$ cat src/rtl/clock_ctrl.sv
// CPU clock generator: debounced front-panel buttons drive a RUN/STOP/HALT controller
// that produces a glitch-free divided clock, single-step pulses and a rise strobe.
module clock_ctrl #(
    parameter int                          CNT_W        = 32,
    parameter int                          NUM_SPEEDS   = 4,
    parameter logic [NUM_SPEEDS*CNT_W-1:0] HALF_PERIODS = {32'd12500, 32'd125000, 32'd1250000, 32'd12500000},
    parameter int                          DEBOUNCE     = 16,
    parameter int                          STEP_HIGH    = 4
) (
    input  logic                                                 clk_i,
    input  logic                                                 rst,
    input  logic                                                 clk_start_stop_i,
    input  logic                                                 clk_step_i,
    input  logic                                                 clk_speed_i,
    input  logic                                                 hlt_i,
    output logic                                                 clk,
    output logic                                                 clk_en,
    output logic [1:0]                                           state_o,
    output logic [((NUM_SPEEDS > 2) ? $clog2(NUM_SPEEDS) : 1)-1:0] speed_o
);

    localparam int SPD_W = (NUM_SPEEDS > 2) ? $clog2(NUM_SPEEDS) : 1;
    localparam int DB_W  = $clog2(DEBOUNCE + 1);
    localparam int ST_W  = $clog2(STEP_HIGH + 1);

    typedef enum logic [1:0] {
        RUN  = 2'd0,
        STOP = 2'd1,
        HALT = 2'd2
    } state_e;

    // Button lanes: bit 0 start/stop, bit 1 step, bit 2 speed.
    logic [2:0]      meta_q;
    logic [2:0]      sync_q;
    logic [2:0]      deb_q;
    logic [2:0]      ev_q;
    logic [DB_W-1:0] dcnt_q [3];

    always_ff @(posedge clk_i or posedge rst) begin
        if (rst) begin
            meta_q <= '0;
            sync_q <= '0;
            deb_q  <= '0;
            ev_q   <= '0;
            for (int i = 0; i < 3; i++) dcnt_q[i] <= '0;
        end else begin
            meta_q <= {clk_speed_i, clk_step_i, clk_start_stop_i};
            sync_q <= meta_q;
            for (int i = 0; i < 3; i++) begin
                ev_q[i] <= 1'b0;
                if (sync_q[i] == deb_q[i]) begin
                    dcnt_q[i] <= '0;
                end else if (dcnt_q[i] == DB_W'(DEBOUNCE - 1)) begin
                    deb_q[i]  <= sync_q[i];
                    dcnt_q[i] <= '0;
                    ev_q[i]   <= sync_q[i];
                end else begin
                    dcnt_q[i] <= dcnt_q[i] + 1'b1;
                end
            end
        end
    end

    logic             ss_ev;
    logic             step_ev;
    logic             spd_ev;
    state_e           state_q;
    logic             clk_q;
    logic             en_q;
    logic [CNT_W-1:0] cnt_q;
    logic [ST_W-1:0]  scnt_q;
    logic [SPD_W-1:0] speed_q;
    logic [SPD_W-1:0] speed_d;
    logic             stop_pend_q;
    logic             start_pend_q;
    logic             step_act_q;
    logic             hlt_pend_q;
    logic [CNT_W-1:0] half;
    logic             at_end;
    logic             step_end;
    logic             hlt_seen;

    assign {spd_ev, step_ev, ss_ev} = ev_q;
    assign half     = HALF_PERIODS[int'(speed_q)*CNT_W +: CNT_W];
    // >= rather than == so a switch to a shorter half-period ends the phase at once.
    assign at_end   = (cnt_q >= half - CNT_W'(1));
    assign step_end = (scnt_q == ST_W'(STEP_HIGH - 1));
    assign hlt_seen = hlt_pend_q | hlt_i;
    assign speed_d  = (speed_q == SPD_W'(NUM_SPEEDS - 1)) ? '0 : speed_q + 1'b1;

    always_ff @(posedge clk_i or posedge rst) begin
        if (rst) begin
            state_q      <= RUN;
            clk_q        <= 1'b0;
            en_q         <= 1'b0;
            cnt_q        <= '0;
            scnt_q       <= '0;
            speed_q      <= '0;
            stop_pend_q  <= 1'b0;
            start_pend_q <= 1'b0;
            step_act_q   <= 1'b0;
            hlt_pend_q   <= 1'b0;
        end else begin
            en_q <= 1'b0;
            if (spd_ev) speed_q <= speed_d;
            if (clk_q && hlt_i) hlt_pend_q <= 1'b1;
            case (state_q)
                RUN: begin
                    if (ss_ev && !clk_q) begin
                        state_q <= STOP;
                        cnt_q   <= '0;
                    end else begin
                        if (ss_ev) stop_pend_q <= 1'b1;
                        if (at_end) begin
                            cnt_q <= '0;
                            clk_q <= !clk_q;
                            en_q  <= !clk_q;
                            if (clk_q && hlt_seen) begin
                                state_q <= HALT;
                            end else if (clk_q && (stop_pend_q || ss_ev)) begin
                                state_q     <= STOP;
                                stop_pend_q <= 1'b0;
                            end
                        end else begin
                            cnt_q <= cnt_q + 1'b1;
                        end
                    end
                end
                STOP: begin
                    if (step_act_q) begin
                        if (ss_ev) start_pend_q <= 1'b1;
                        if (step_end) begin
                            clk_q        <= 1'b0;
                            step_act_q   <= 1'b0;
                            scnt_q       <= '0;
                            start_pend_q <= 1'b0;
                            if (hlt_seen) begin
                                state_q <= HALT;
                            end else if (start_pend_q || ss_ev) begin
                                state_q <= RUN;
                                cnt_q   <= '0;
                            end
                        end else begin
                            scnt_q <= scnt_q + 1'b1;
                        end
                    end else if (ss_ev) begin
                        state_q <= RUN;
                        cnt_q   <= '0;
                    end else if (step_ev) begin
                        clk_q      <= 1'b1;
                        en_q       <= 1'b1;
                        step_act_q <= 1'b1;
                        scnt_q     <= '0;
                    end
                end
                default: begin
                    clk_q <= 1'b0;
                end
            endcase
        end
    end

    assign clk     = clk_q;
    assign clk_en  = en_q;
    assign state_o = state_q;
    assign speed_o = speed_q;

endmodule

$ cat config.mk
export PLATFORM = ihp-sg13g2
export DESIGN_NAME = clock_ctrl
export DESIGN_NICKNAME = d
export VERILOG_FILES = /design/src/rtl/clock_ctrl.sv
export SDC_FILE = /design/constraint.sdc
export NUM_CORES = 1
export LEC_CHECK = 0
export BUFFER_PORTS_ARGS = -buffer_cell sg13g2_buf_2
export CAP_MARGIN = 20
export CORE_UTILIZATION = 45
export DETAILED_ROUTE_END_ITERATION = 10
export PLACE_DENSITY = 0.62
export SYNTH_ARGS = -nofsm -noshare
export SYNTH_HDL_FRONTEND = slang
export SYNTH_SLANG_ARGS = --single-unit
$ cat constraint.sdc
create_clock -name clk_i -period 4.18 [get_ports clk_i]
set_input_delay 0.418 -clock clk_i [delete_from_list [all_inputs] [get_ports clk_i]]
set_output_delay 0.418 -clock clk_i [all_outputs]
set_load 0.01 [all_outputs]
==> metrics.csv, run 1 <==
metric;value;unit
rows;32;
period_minus_slack;2030;ps
period_share;0.487;
p_comb_frac;0.015;
p_leak;515;nW
p_switching;0.187;mW
pin_count;12;
finalMaxSlewViolations;0;
pwr-share-clk;0.356;
first_global_vias;3145;
drv_fanout;1;
final-hold-violation-count;0;
setup_viol;0;
drc;0;
postCtsSetupBuffers;0;
vias;3114;
tightestPinTransition;507;ps
max_cap_violations;0;
cts-root-buf;buf_4;
ir_drop;2.54;mV
ys_types;31;
cp.arrival;2240;ps
drt_wl_total;10400;µm
nets;468;
swShare;0.145;
synth_cells;436;
internal_power;1.10;mW
syn_avg_cell_area;15.6;µm²
clk_path_buf_depth;2;
finalNonFillerCells;460;
slew_headroom;0.798;
wl_metal3;5010;µm
core_area;0.0148;mm²
cp.required;4390;ps
dp.cells;443;
ys_seq_area_frac;0.460;
p_per_area;179;mW/mm²
die_x;158;µm
antenna_found_initial;0;
outcome;finished, violations left;
clkSinkCount;64;
layout-drive-gt1-share;0.0696;
synthesis.area;0.00681;mm²
wirelength_metal2;5060;µm
cts_tree;built;
place_hpwl;7520;µm
rsz0062_at_grt;no;
final_common_cell;dfrbpq_1;
die-area;0.0250;mm²
dr.pass1.iters;4;
yosysWarnings;1;
cts_hold_buf;0;
h-tree-depth;4;
p_total;1.28;mW
finalWorstSetupSlack;2150;ps
top_layer;Metal4;
fin_tns_setup;0;ps
grt_max_degree;17;
grt_usage;0.0616;
overflow;0;
routabilityCongestion;0.471;
antenna_cells;0;
synth_seq_cells;64;
path_max_fanout;8;
drt_iter0_markers;213;
fmax;492;MHz
syn_to_final_growth;5.49;%
routedWlPerCell;22.5;µm
final_cell_mix;64 x dfrbpq_1, 39 x nand3_1, 38 x buf_1, 33 x a21oi_1, 30 x nor2_1;
seq_power_share;0.629;
critPathKind;reg -> reg;
cts_made_buffers;17;
grt_pass1_wl;17800;µm
via_per_inst;6.77;
postCtsResizedCells;0;
pre_cts_slack;2180;ps
fin_skew;4.32;ps
start_util;0.460;
io_buffers;11;
hold_path.class;in -> reg;
clk_pin_slew;30;ps
die_height;158;µm
ant_nets;0;
violations;fanout limit;
num_tap_cells;0;
syn-num-nets;442;
start_kind;flip-flop;
dr_wl_metal4;283;µm
clock_latency;330;ps
end_kind;flip-flop;
## worst paths after layout
path,to,cells after the start,slack [ps],start
worst max-delay path,cnt_q[0],9,2150,speed_o[0]
worst min-delay path,meta_q[1],1,180,clk_step_i
worst max register to register,cnt_q[0],9,2150,speed_o[0]
worst min register to register,sync_q[0],0,190,meta_q[0]
max in group asynchronous,cnt_q[16],4,3120,rst
min in group asynchronous,sync_q[0],2,470,rst
## synth_stat cells
cell,n,area [µm²]
a21o_1,27,343
a21oi_1,33,299
a21oi_2,3,43.5
a221oi_1,6,87.1
a22oi_1,8,86.8
and2_1,9,81.6
and3_1,1,12.7
and4_1,2,29.0
buf_1,26,189
buf_2,10,90.7
buf_4,3,43.5
buf_8,3,70.8
dfrbpq_1,64,3140
inv_1,24,131
mux2_1,6,109
nand2_1,28,203
nand2b_1,8,72.6
nand3_1,39,354
nand3b_1,5,63.5
nand4_1,7,76.2
nor2_1,30,218
nor2b_1,12,109
nor3_1,5,45.4
nor4_1,9,98.0
nor4_2,1,21.8
o21ai_1,21,191
or2_1,11,99.8
or3_1,1,12.7
or4_1,20,290
xnor2_1,7,102
xor2_1,7,102
## registers in the layout, indices dropped and copies added, names as in the netlist, 2 cells and up
signal / cells
cnt_q: 24
dcnt_q: 15
deb_q: 3
ev_q: 3
meta_q: 3
scnt_q: 3
sync_q: 3
speed_o: 2
state_o: 2
## layout make-up
type | count | area, µm²
multi-input cells | 306 | 3150
flip-flops and latches | 64 | 3140
inverters | 24 | 131
repair buffers | 49 | 376
fillers | 864 | 7620
clock buffers | 17 | 392
## through the flow
step           area (µm²)  hold WS [ps]  utilization
3_5_place_dp         6790           184        0.459
5_1_grt              7180           140        0.485
3_3_place_gp         6790           184        0.459
6_report             7180           176        0.485
2_1_floorplan        6810           184            -
4_1_cts              7180           159        0.485
## power by group through the flow
stage               Clock, mW  Sequential, mW  Combinational, mW
floorplan                   0           0.815             0.0133
global placement            0           0.815             0.0197
detailed placement          0           0.815             0.0195
CTS                     0.467           0.807             0.0198
global route            0.493           0.808             0.0222
finish                  0.457           0.808             0.0195
## critical path, cell delays in order (launching register included)
cell      delay [ps]
dfrbpq_1         250
buf_1            170
or2_1            140
nor4_1           140
a221oi_1          80
a21o_1           140
a221oi_1         430
buf_1            270
nor2_1           130
mux2_1           140
## kinds of logic after synthesis
logic type      share of synthesized area
xor+xnor                           0.0298
simple gates                        0.262
compound gates                      0.154
mux                                0.0160
buf+inv                            0.0770
flops                               0.460
## metal layers
| metal | up-vias | global-route usage |
|---|---|---|
| Metal5 | - | 0 |
| Metal1 | 1616 | - |
| Metal2 | 1445 | 0.143 |
| Metal4 | 0 | 0.000184 |
| Metal3 | 53 | 0.107 |
No activity file was read; power rests on OpenSTA's default activity.
==> run 2: changes to the inputs <==
==> constraint.sdc (replaced) <==
create_clock -name clk_i -period 2.13 [get_ports clk_i]
set_input_delay 0.213 -clock clk_i [delete_from_list [all_inputs] [get_ports clk_i]]
set_output_delay 0.213 -clock clk_i [all_outputs]
set_load 0.01 [all_outputs]
==> run 2 against run 1 <==
  * The flow still finishes with violations (fanout limit)
  * Largest cell class unchanged
  * Routed wire length is 3.6% higher
  * Setup slack worse by 1800 ps
  * Die area stayed put
  * Critical path type unchanged
  * Via count is 2.0% higher
  * Critical path depth is 1 lower
  * First-iteration DRC count is 21% lower
  * Register-to-register slack worse by 1800 ps
  * Total power is 97% higher
  * Cell area is 1.4% higher
  * Critical endpoint is now cnt_q[18]
  * Clock skew is 2.9 ps higher
==> metrics.csv, run 2 (synthesis results as in run 1) <==
metric;value;unit;change
via_per_inst;6.77;;about the same
first_global_vias;3141;;-0.13%
num_tap_cells;0;;unchanged
hold_path.class;in -> reg;;
final-hold-violation-count;0;;unchanged
routabilityCongestion;0.462;;-1.8%
rsz0062_at_grt;no;;
clock_latency;330;ps;about the same
cts_tree;built;;
antenna_cells;0;;unchanged
rows;32;;unchanged
drt_wl_total;10700;µm;+3.6%
cts-root-buf;buf_4;;
end_kind;flip-flop;;
final_common_cell;dfrbpq_1;;
cp.required;2340;ps;-2050 ps
final_util;0.492;;+0.00662
syn_to_final_growth;6.93;%;
cts_made_buffers;17;;unchanged
wirelength_metal2;5400;µm;+6.6%
max_cap_violations;0;;unchanged
tightestPinTransition;311;ps;-197 ps
start_kind;flip-flop;;
slew_headroom;0.876;;+0.0784
outcome;finished, violations left;;
reg_top3;cnt_q (24), dcnt_q (15);;
drv_fanout;1;;unchanged
vias;3176;;+2.0%
ant_nets;0;;unchanged
critPathKind;reg -> reg;;
cp.arrival;2020;ps;-220 ps
io_buffers;11;;unchanged
p_leak;509;nW;-1.1%
grt_usage;0.0634;;+0.00182
top_register;cnt_q;;
ir_drop;3.89;mV;+53%
clk_path_buf_depth;2;;unchanged
grt_pass1_wl;18400;µm;+3.6%
period_share;0.850;;+0.364
core_area;0.0148;mm²;unchanged
layout-drive-gt1-share;0.0746;;+0.00506
pin_count;12;;unchanged
antenna_found_initial;0;;unchanged
die_x;158;µm;unchanged
p_per_area;347;mW/mm²;+94%
final_cell_mix;64 x dfrbpq_1, 41 x buf_1, 39 x nand3_1, 33 x a21oi_1, 30 x nor2_1;;
drt_iter0_markers;169;;-21%
die-area;0.0250;mm²;unchanged
place_hpwl;7780;µm;+3.4%
clk_pin_slew;30;ps;about the same
period_minus_slack;1810;ps;-223 ps
dr.pass1.iters;4;;unchanged
fmax;552;MHz;+12%
overflow;0;;unchanged
violations;fanout limit;;
fin_skew;7.26;ps;+2.95 ps
clkSinkCount;64;;unchanged
drc;0;;unchanged
finalMaxSlewViolations;0;;unchanged
dr_wl_metal4;553;µm;+95%
grt_max_degree;17;;unchanged
start_util;0.460;;unchanged
setup_viol;0;;unchanged
h-tree-depth;4;;unchanged
routedWlPerCell;22.9;µm;+1.7%
path_max_fanout;8;;unchanged
wl_metal3;4780;µm;-4.6%
die_height;158;µm;unchanged
p_total;2.52;mW;+97%
largest_reg_flops;24;;unchanged
fin_tns_setup;0;ps;unchanged
nets;477;;+1.9%
## run 2: changes by cell type in the layout (fill, tap and decap cells not counted), sizes merged
cell	delta
buf	+6
dlygate4sd3	+3
## run 2: final timing paths
check	startpoint	slack, ps	end	cells past startpoint
setup / recovery	cnt_q[1]	320	cnt_q[18]	8
hold / removal	hlt_i	80	hlt_pend_q	2
setup reg to reg	cnt_q[1]	320	cnt_q[18]	8
hold reg to reg	meta_q[0]	190	sync_q[0]	0
max in group asynchronous	rst	1340	hlt_pend_q	5
min in group asynchronous	rst	180	dcnt_q[7]	2
## run 2: final cells by class
cell class              instances  area [µm²]
flip-flops and latches         64        3140
inverters                      24         131
repair buffers                 58         474
multi-input cells             306        3150
fillers                       873        7520
clock buffers                  17         392
## run 2: where the power goes
| group | internal (mW) | switching, mW |
|---|---|---|
| clock network | 0.564 | 0.333 |
| registers | 1.57 | 0.0106 |
| logic | 0.0175 | 0.0249 |
| total | 2.16 | 0.368 |
## run 2: routing by layer
metal | GRT usage | share of wire | vias up
Metal5 | 0 | 0 | -
Metal4 | 0.00349 | 0.052 | 0
Metal3 | 0.102 | 0.45 | 98
Metal1 | - | - | 1641
Metal2 | 0.154 | 0.50 | 1437
## run 2: worst max-delay path, stage by stage (launching register included)
cell      delay, ps
dfrbpq_1        250
nand4_1         250
nor4_2          290
and4_1          250
buf_1           180
nand3_1         140
or4_1           190
a21oi_2          70
a21o_1           80
## run 2: per-stage QoR
stage | std cells | hold WS, ps | setup WS (ps) | instance area (µm²)
floorplan | 436 | 184 | 588 | 6810
global placement | 449 | 185 | 354 | 6840
detailed placement | 449 | 185 | 356 | 6840
CTS | 469 | 66.4 | 341 | 7280
global route | 469 | 55.2 | 172 | 7280
finish | 469 | 83.7 | 319 | 7280
## run 2: timing repair
action / in CTS / in global routing
setup buffers: 0 / 0
hold buffers: 3 / 0
gates resized for setup: 0 / 0
endpoints found under the hold margin: 3 / 0
==> run 3: changes to the inputs <==
==> constraint.sdc (replaced) <==
create_clock -name clk_i -period 1.83 [get_ports clk_i]
set_input_delay 0.183 -clock clk_i [delete_from_list [all_inputs] [get_ports clk_i]]
set_output_delay 0.183 -clock clk_i [all_outputs]
set_load 0.01 [all_outputs]
==> run 3 against run 2 <==
  * The run still ends with fanout limit unresolved
  * Setup slack got worse by 170 ps
  * Cell area rose by 1.8%
  * Global-route usage rose by 0.089 points
  * Sequential share of layout area fell by 0.75 points
  * Register-to-register slack got worse by 170 ps
  * Non-clock buffer count rose by 14
  * Cell count rose by 3.0%
  * Fmax rose by 7.5%
  * Critical endpoint unchanged
  * Highest routed layer unchanged
==> metrics.csv, run 3 (synthesis results as in run 1) <==
metric;value;unit;change
outcome;finished, violations left;;
violations;fanout limit;;
p_switching;0.427;mW;+16%
setup_viol;0;;unchanged
ant_nets;0;;unchanged
vias;3120;;-1.8%
grt_max_degree;17;;unchanged
antenna_cells;0;;unchanged
dp.cells;459;;+2.2%
overflow;0;;unchanged
pre_cts_slack;114;ps;-243 ps
h-tree-depth;4;;unchanged
clk_path_buf_depth;2;;unchanged
max_cap_violations;0;;unchanged
fin_tns_setup;0;ps;unchanged
first_global_vias;3102;;-1.2%
period_minus_slack;1680;ps;-127 ps
finalNonFillerCells;483;;+3.0%
layout-drive-gt1-share;0.0807;;+0.00612
drt_wl_total;11100;µm;+3.8%
via_per_inst;6.46;;-4.6%
tightestPinTransition;417;ps;+106 ps
largest_reg_flops;24;;unchanged
swShare;0.145;;-0.000548
dr.pass1.iters;4;;unchanged
drc;0;;unchanged
start_util;0.460;;unchanged
antenna_found_initial;0;;unchanged
grt_usage;0.0643;;+0.000889
place_hpwl;8090;µm;+4.1%
p_per_area;396;mW/mm²;+14%
cp.required;2040;ps;-300 ps
io_buffers;11;;unchanged
rrSetupSlack;150;ps;-170 ps
finalMaxSlewViolations;0;;unchanged
final_cell_mix;64 x dfrbpq_1, 51 x buf_1, 39 x nand3_1, 33 x a21oi_1, 30 x nor2_1;;
cts-root-buf;buf_4;;
internal_power;2.51;mW;+16%
die_height;158;µm;unchanged
num_tap_cells;0;;unchanged
clk_pin_slew;30;ps;about the same
path_max_fanout;7;;-1
cts_made_buffers;17;;unchanged
grt_pass1_wl;18400;µm;-0.20%
final-hold-violation-count;0;;unchanged
seq_power_share;0.628;;about the same
pin_count;12;;unchanged
fillers;861;;-1.4%
fmax;594;MHz;+7.5%
cp.arrival;1900;ps;-120 ps
finalWorstSetupSlack;146;ps;-173 ps
core_area;0.0148;mm²;unchanged
nets;491;;+2.9%
syn_to_final_growth;8.82;%;
drt_iter0_markers;148;;-12%
p_comb_frac;0.017;;about the same
rsz0062_at_grt;no;;
die-area;0.0250;mm²;unchanged
final_common_cell;dfrbpq_1;;
routedWlPerCell;23.0;µm;+0.76%
clkSinkCount;64;;unchanged
reg_top3;cnt_q (24), dcnt_q (15);;
die_x;158;µm;unchanged
top_register;cnt_q;;
routabilityCongestion;0.471;;+1.8%
p_total;2.94;mW;+16%
end_kind;flip-flop;;
start_kind;flip-flop;;
slew_headroom;0.834;;-0.0424
clock_latency;330;ps;about the same
pwr-share-clk;0.355;;about the same
hold_slack;44.9;ps;-38.8 ps
cts_tree;built;;
hold_path.class;in -> reg;;
drv_fanout;1;;unchanged
ir_drop;14.5;mV;+270%
critPathKind;reg -> reg;;
fin_skew;5.99;ps;-1.27 ps
p_leak;504;nW;-1.1%
rows;32;;unchanged
period_share;0.920;;+0.0700
[run 3: what timing repair did]
action / in CTS / in global routing
resized for setup: 0 / 1
endpoints found under the setup margin: 0 / 16
endpoints found under the hold margin: 3 / 0
hold buffers: 3 / 0
setup buffers: 0 / 4
[run 3: layout make-up]
cell class / instances / area [µm²] / area share
Clock buffer: 17 / 392 / 0.0529
Inverter: 24 / 131 / 0.0176
Multi-Input combinational cell: 306 / 3150 / 0.425
Sequential cell: 64 / 3140 / 0.423
Timing Repair Buffer: 72 / 602 / 0.0813
[run 3: critical path: stages, from the launching register on]
cell      delay (ps)
dfrbpq_1         250
nand4_1          200
nor4_2           240
and4_1           280
buf_1            160
nand3_1          120
or4_1            190
a21oi_2           70
a21o_1            70
[run 3: final timing paths]
| path | startpoint | to | cells after the start |
|---|---|---|---|
| max reg2reg | cnt_q[9] | cnt_q[18] | 8 |
| max | cnt_q[9] | cnt_q[18] | 8 |
| min reg2reg | meta_q[2] | sync_q[2] | 0 |
| min in group asynchronous | rst | cnt_q[5] | 2 |
| min | hlt_i | hlt_pend_q | 2 |
| max in group asynchronous | rst | cnt_q[19] | 4 |
[run 3: metrics by stage]
stage | cell area [µm²] | utilization
after floorplan | 6810 | -
after global placement | 6940 | 0.469
after detailed placement | 6940 | 0.469
after CTS | 7380 | 0.498
after global routing | 7410 | 0.500
final | 7410 | 0.500
[run 3: power groups by stage]
stage,Clock [mW],Combinational (mW),Sequential (mW)
floorplan,0,0.0302,1.86
global placement,0,0.0448,1.86
detailed placement,0,0.0458,1.86
CTS,1.08,0.0503,1.84
global route,1.14,0.0558,1.85
finish,1.04,0.0492,1.85
[run 3: layer usage]
metal   global-route usage  up-vias  wire length [µm]  part of all wire
Metal1                   -     1665                 -                 -
Metal2               0.165     1418              6100              0.55
Metal3              0.0989       37              4880              0.44
Metal4             0.00110        0               152             0.014
Metal5                   0        -                 0                 0
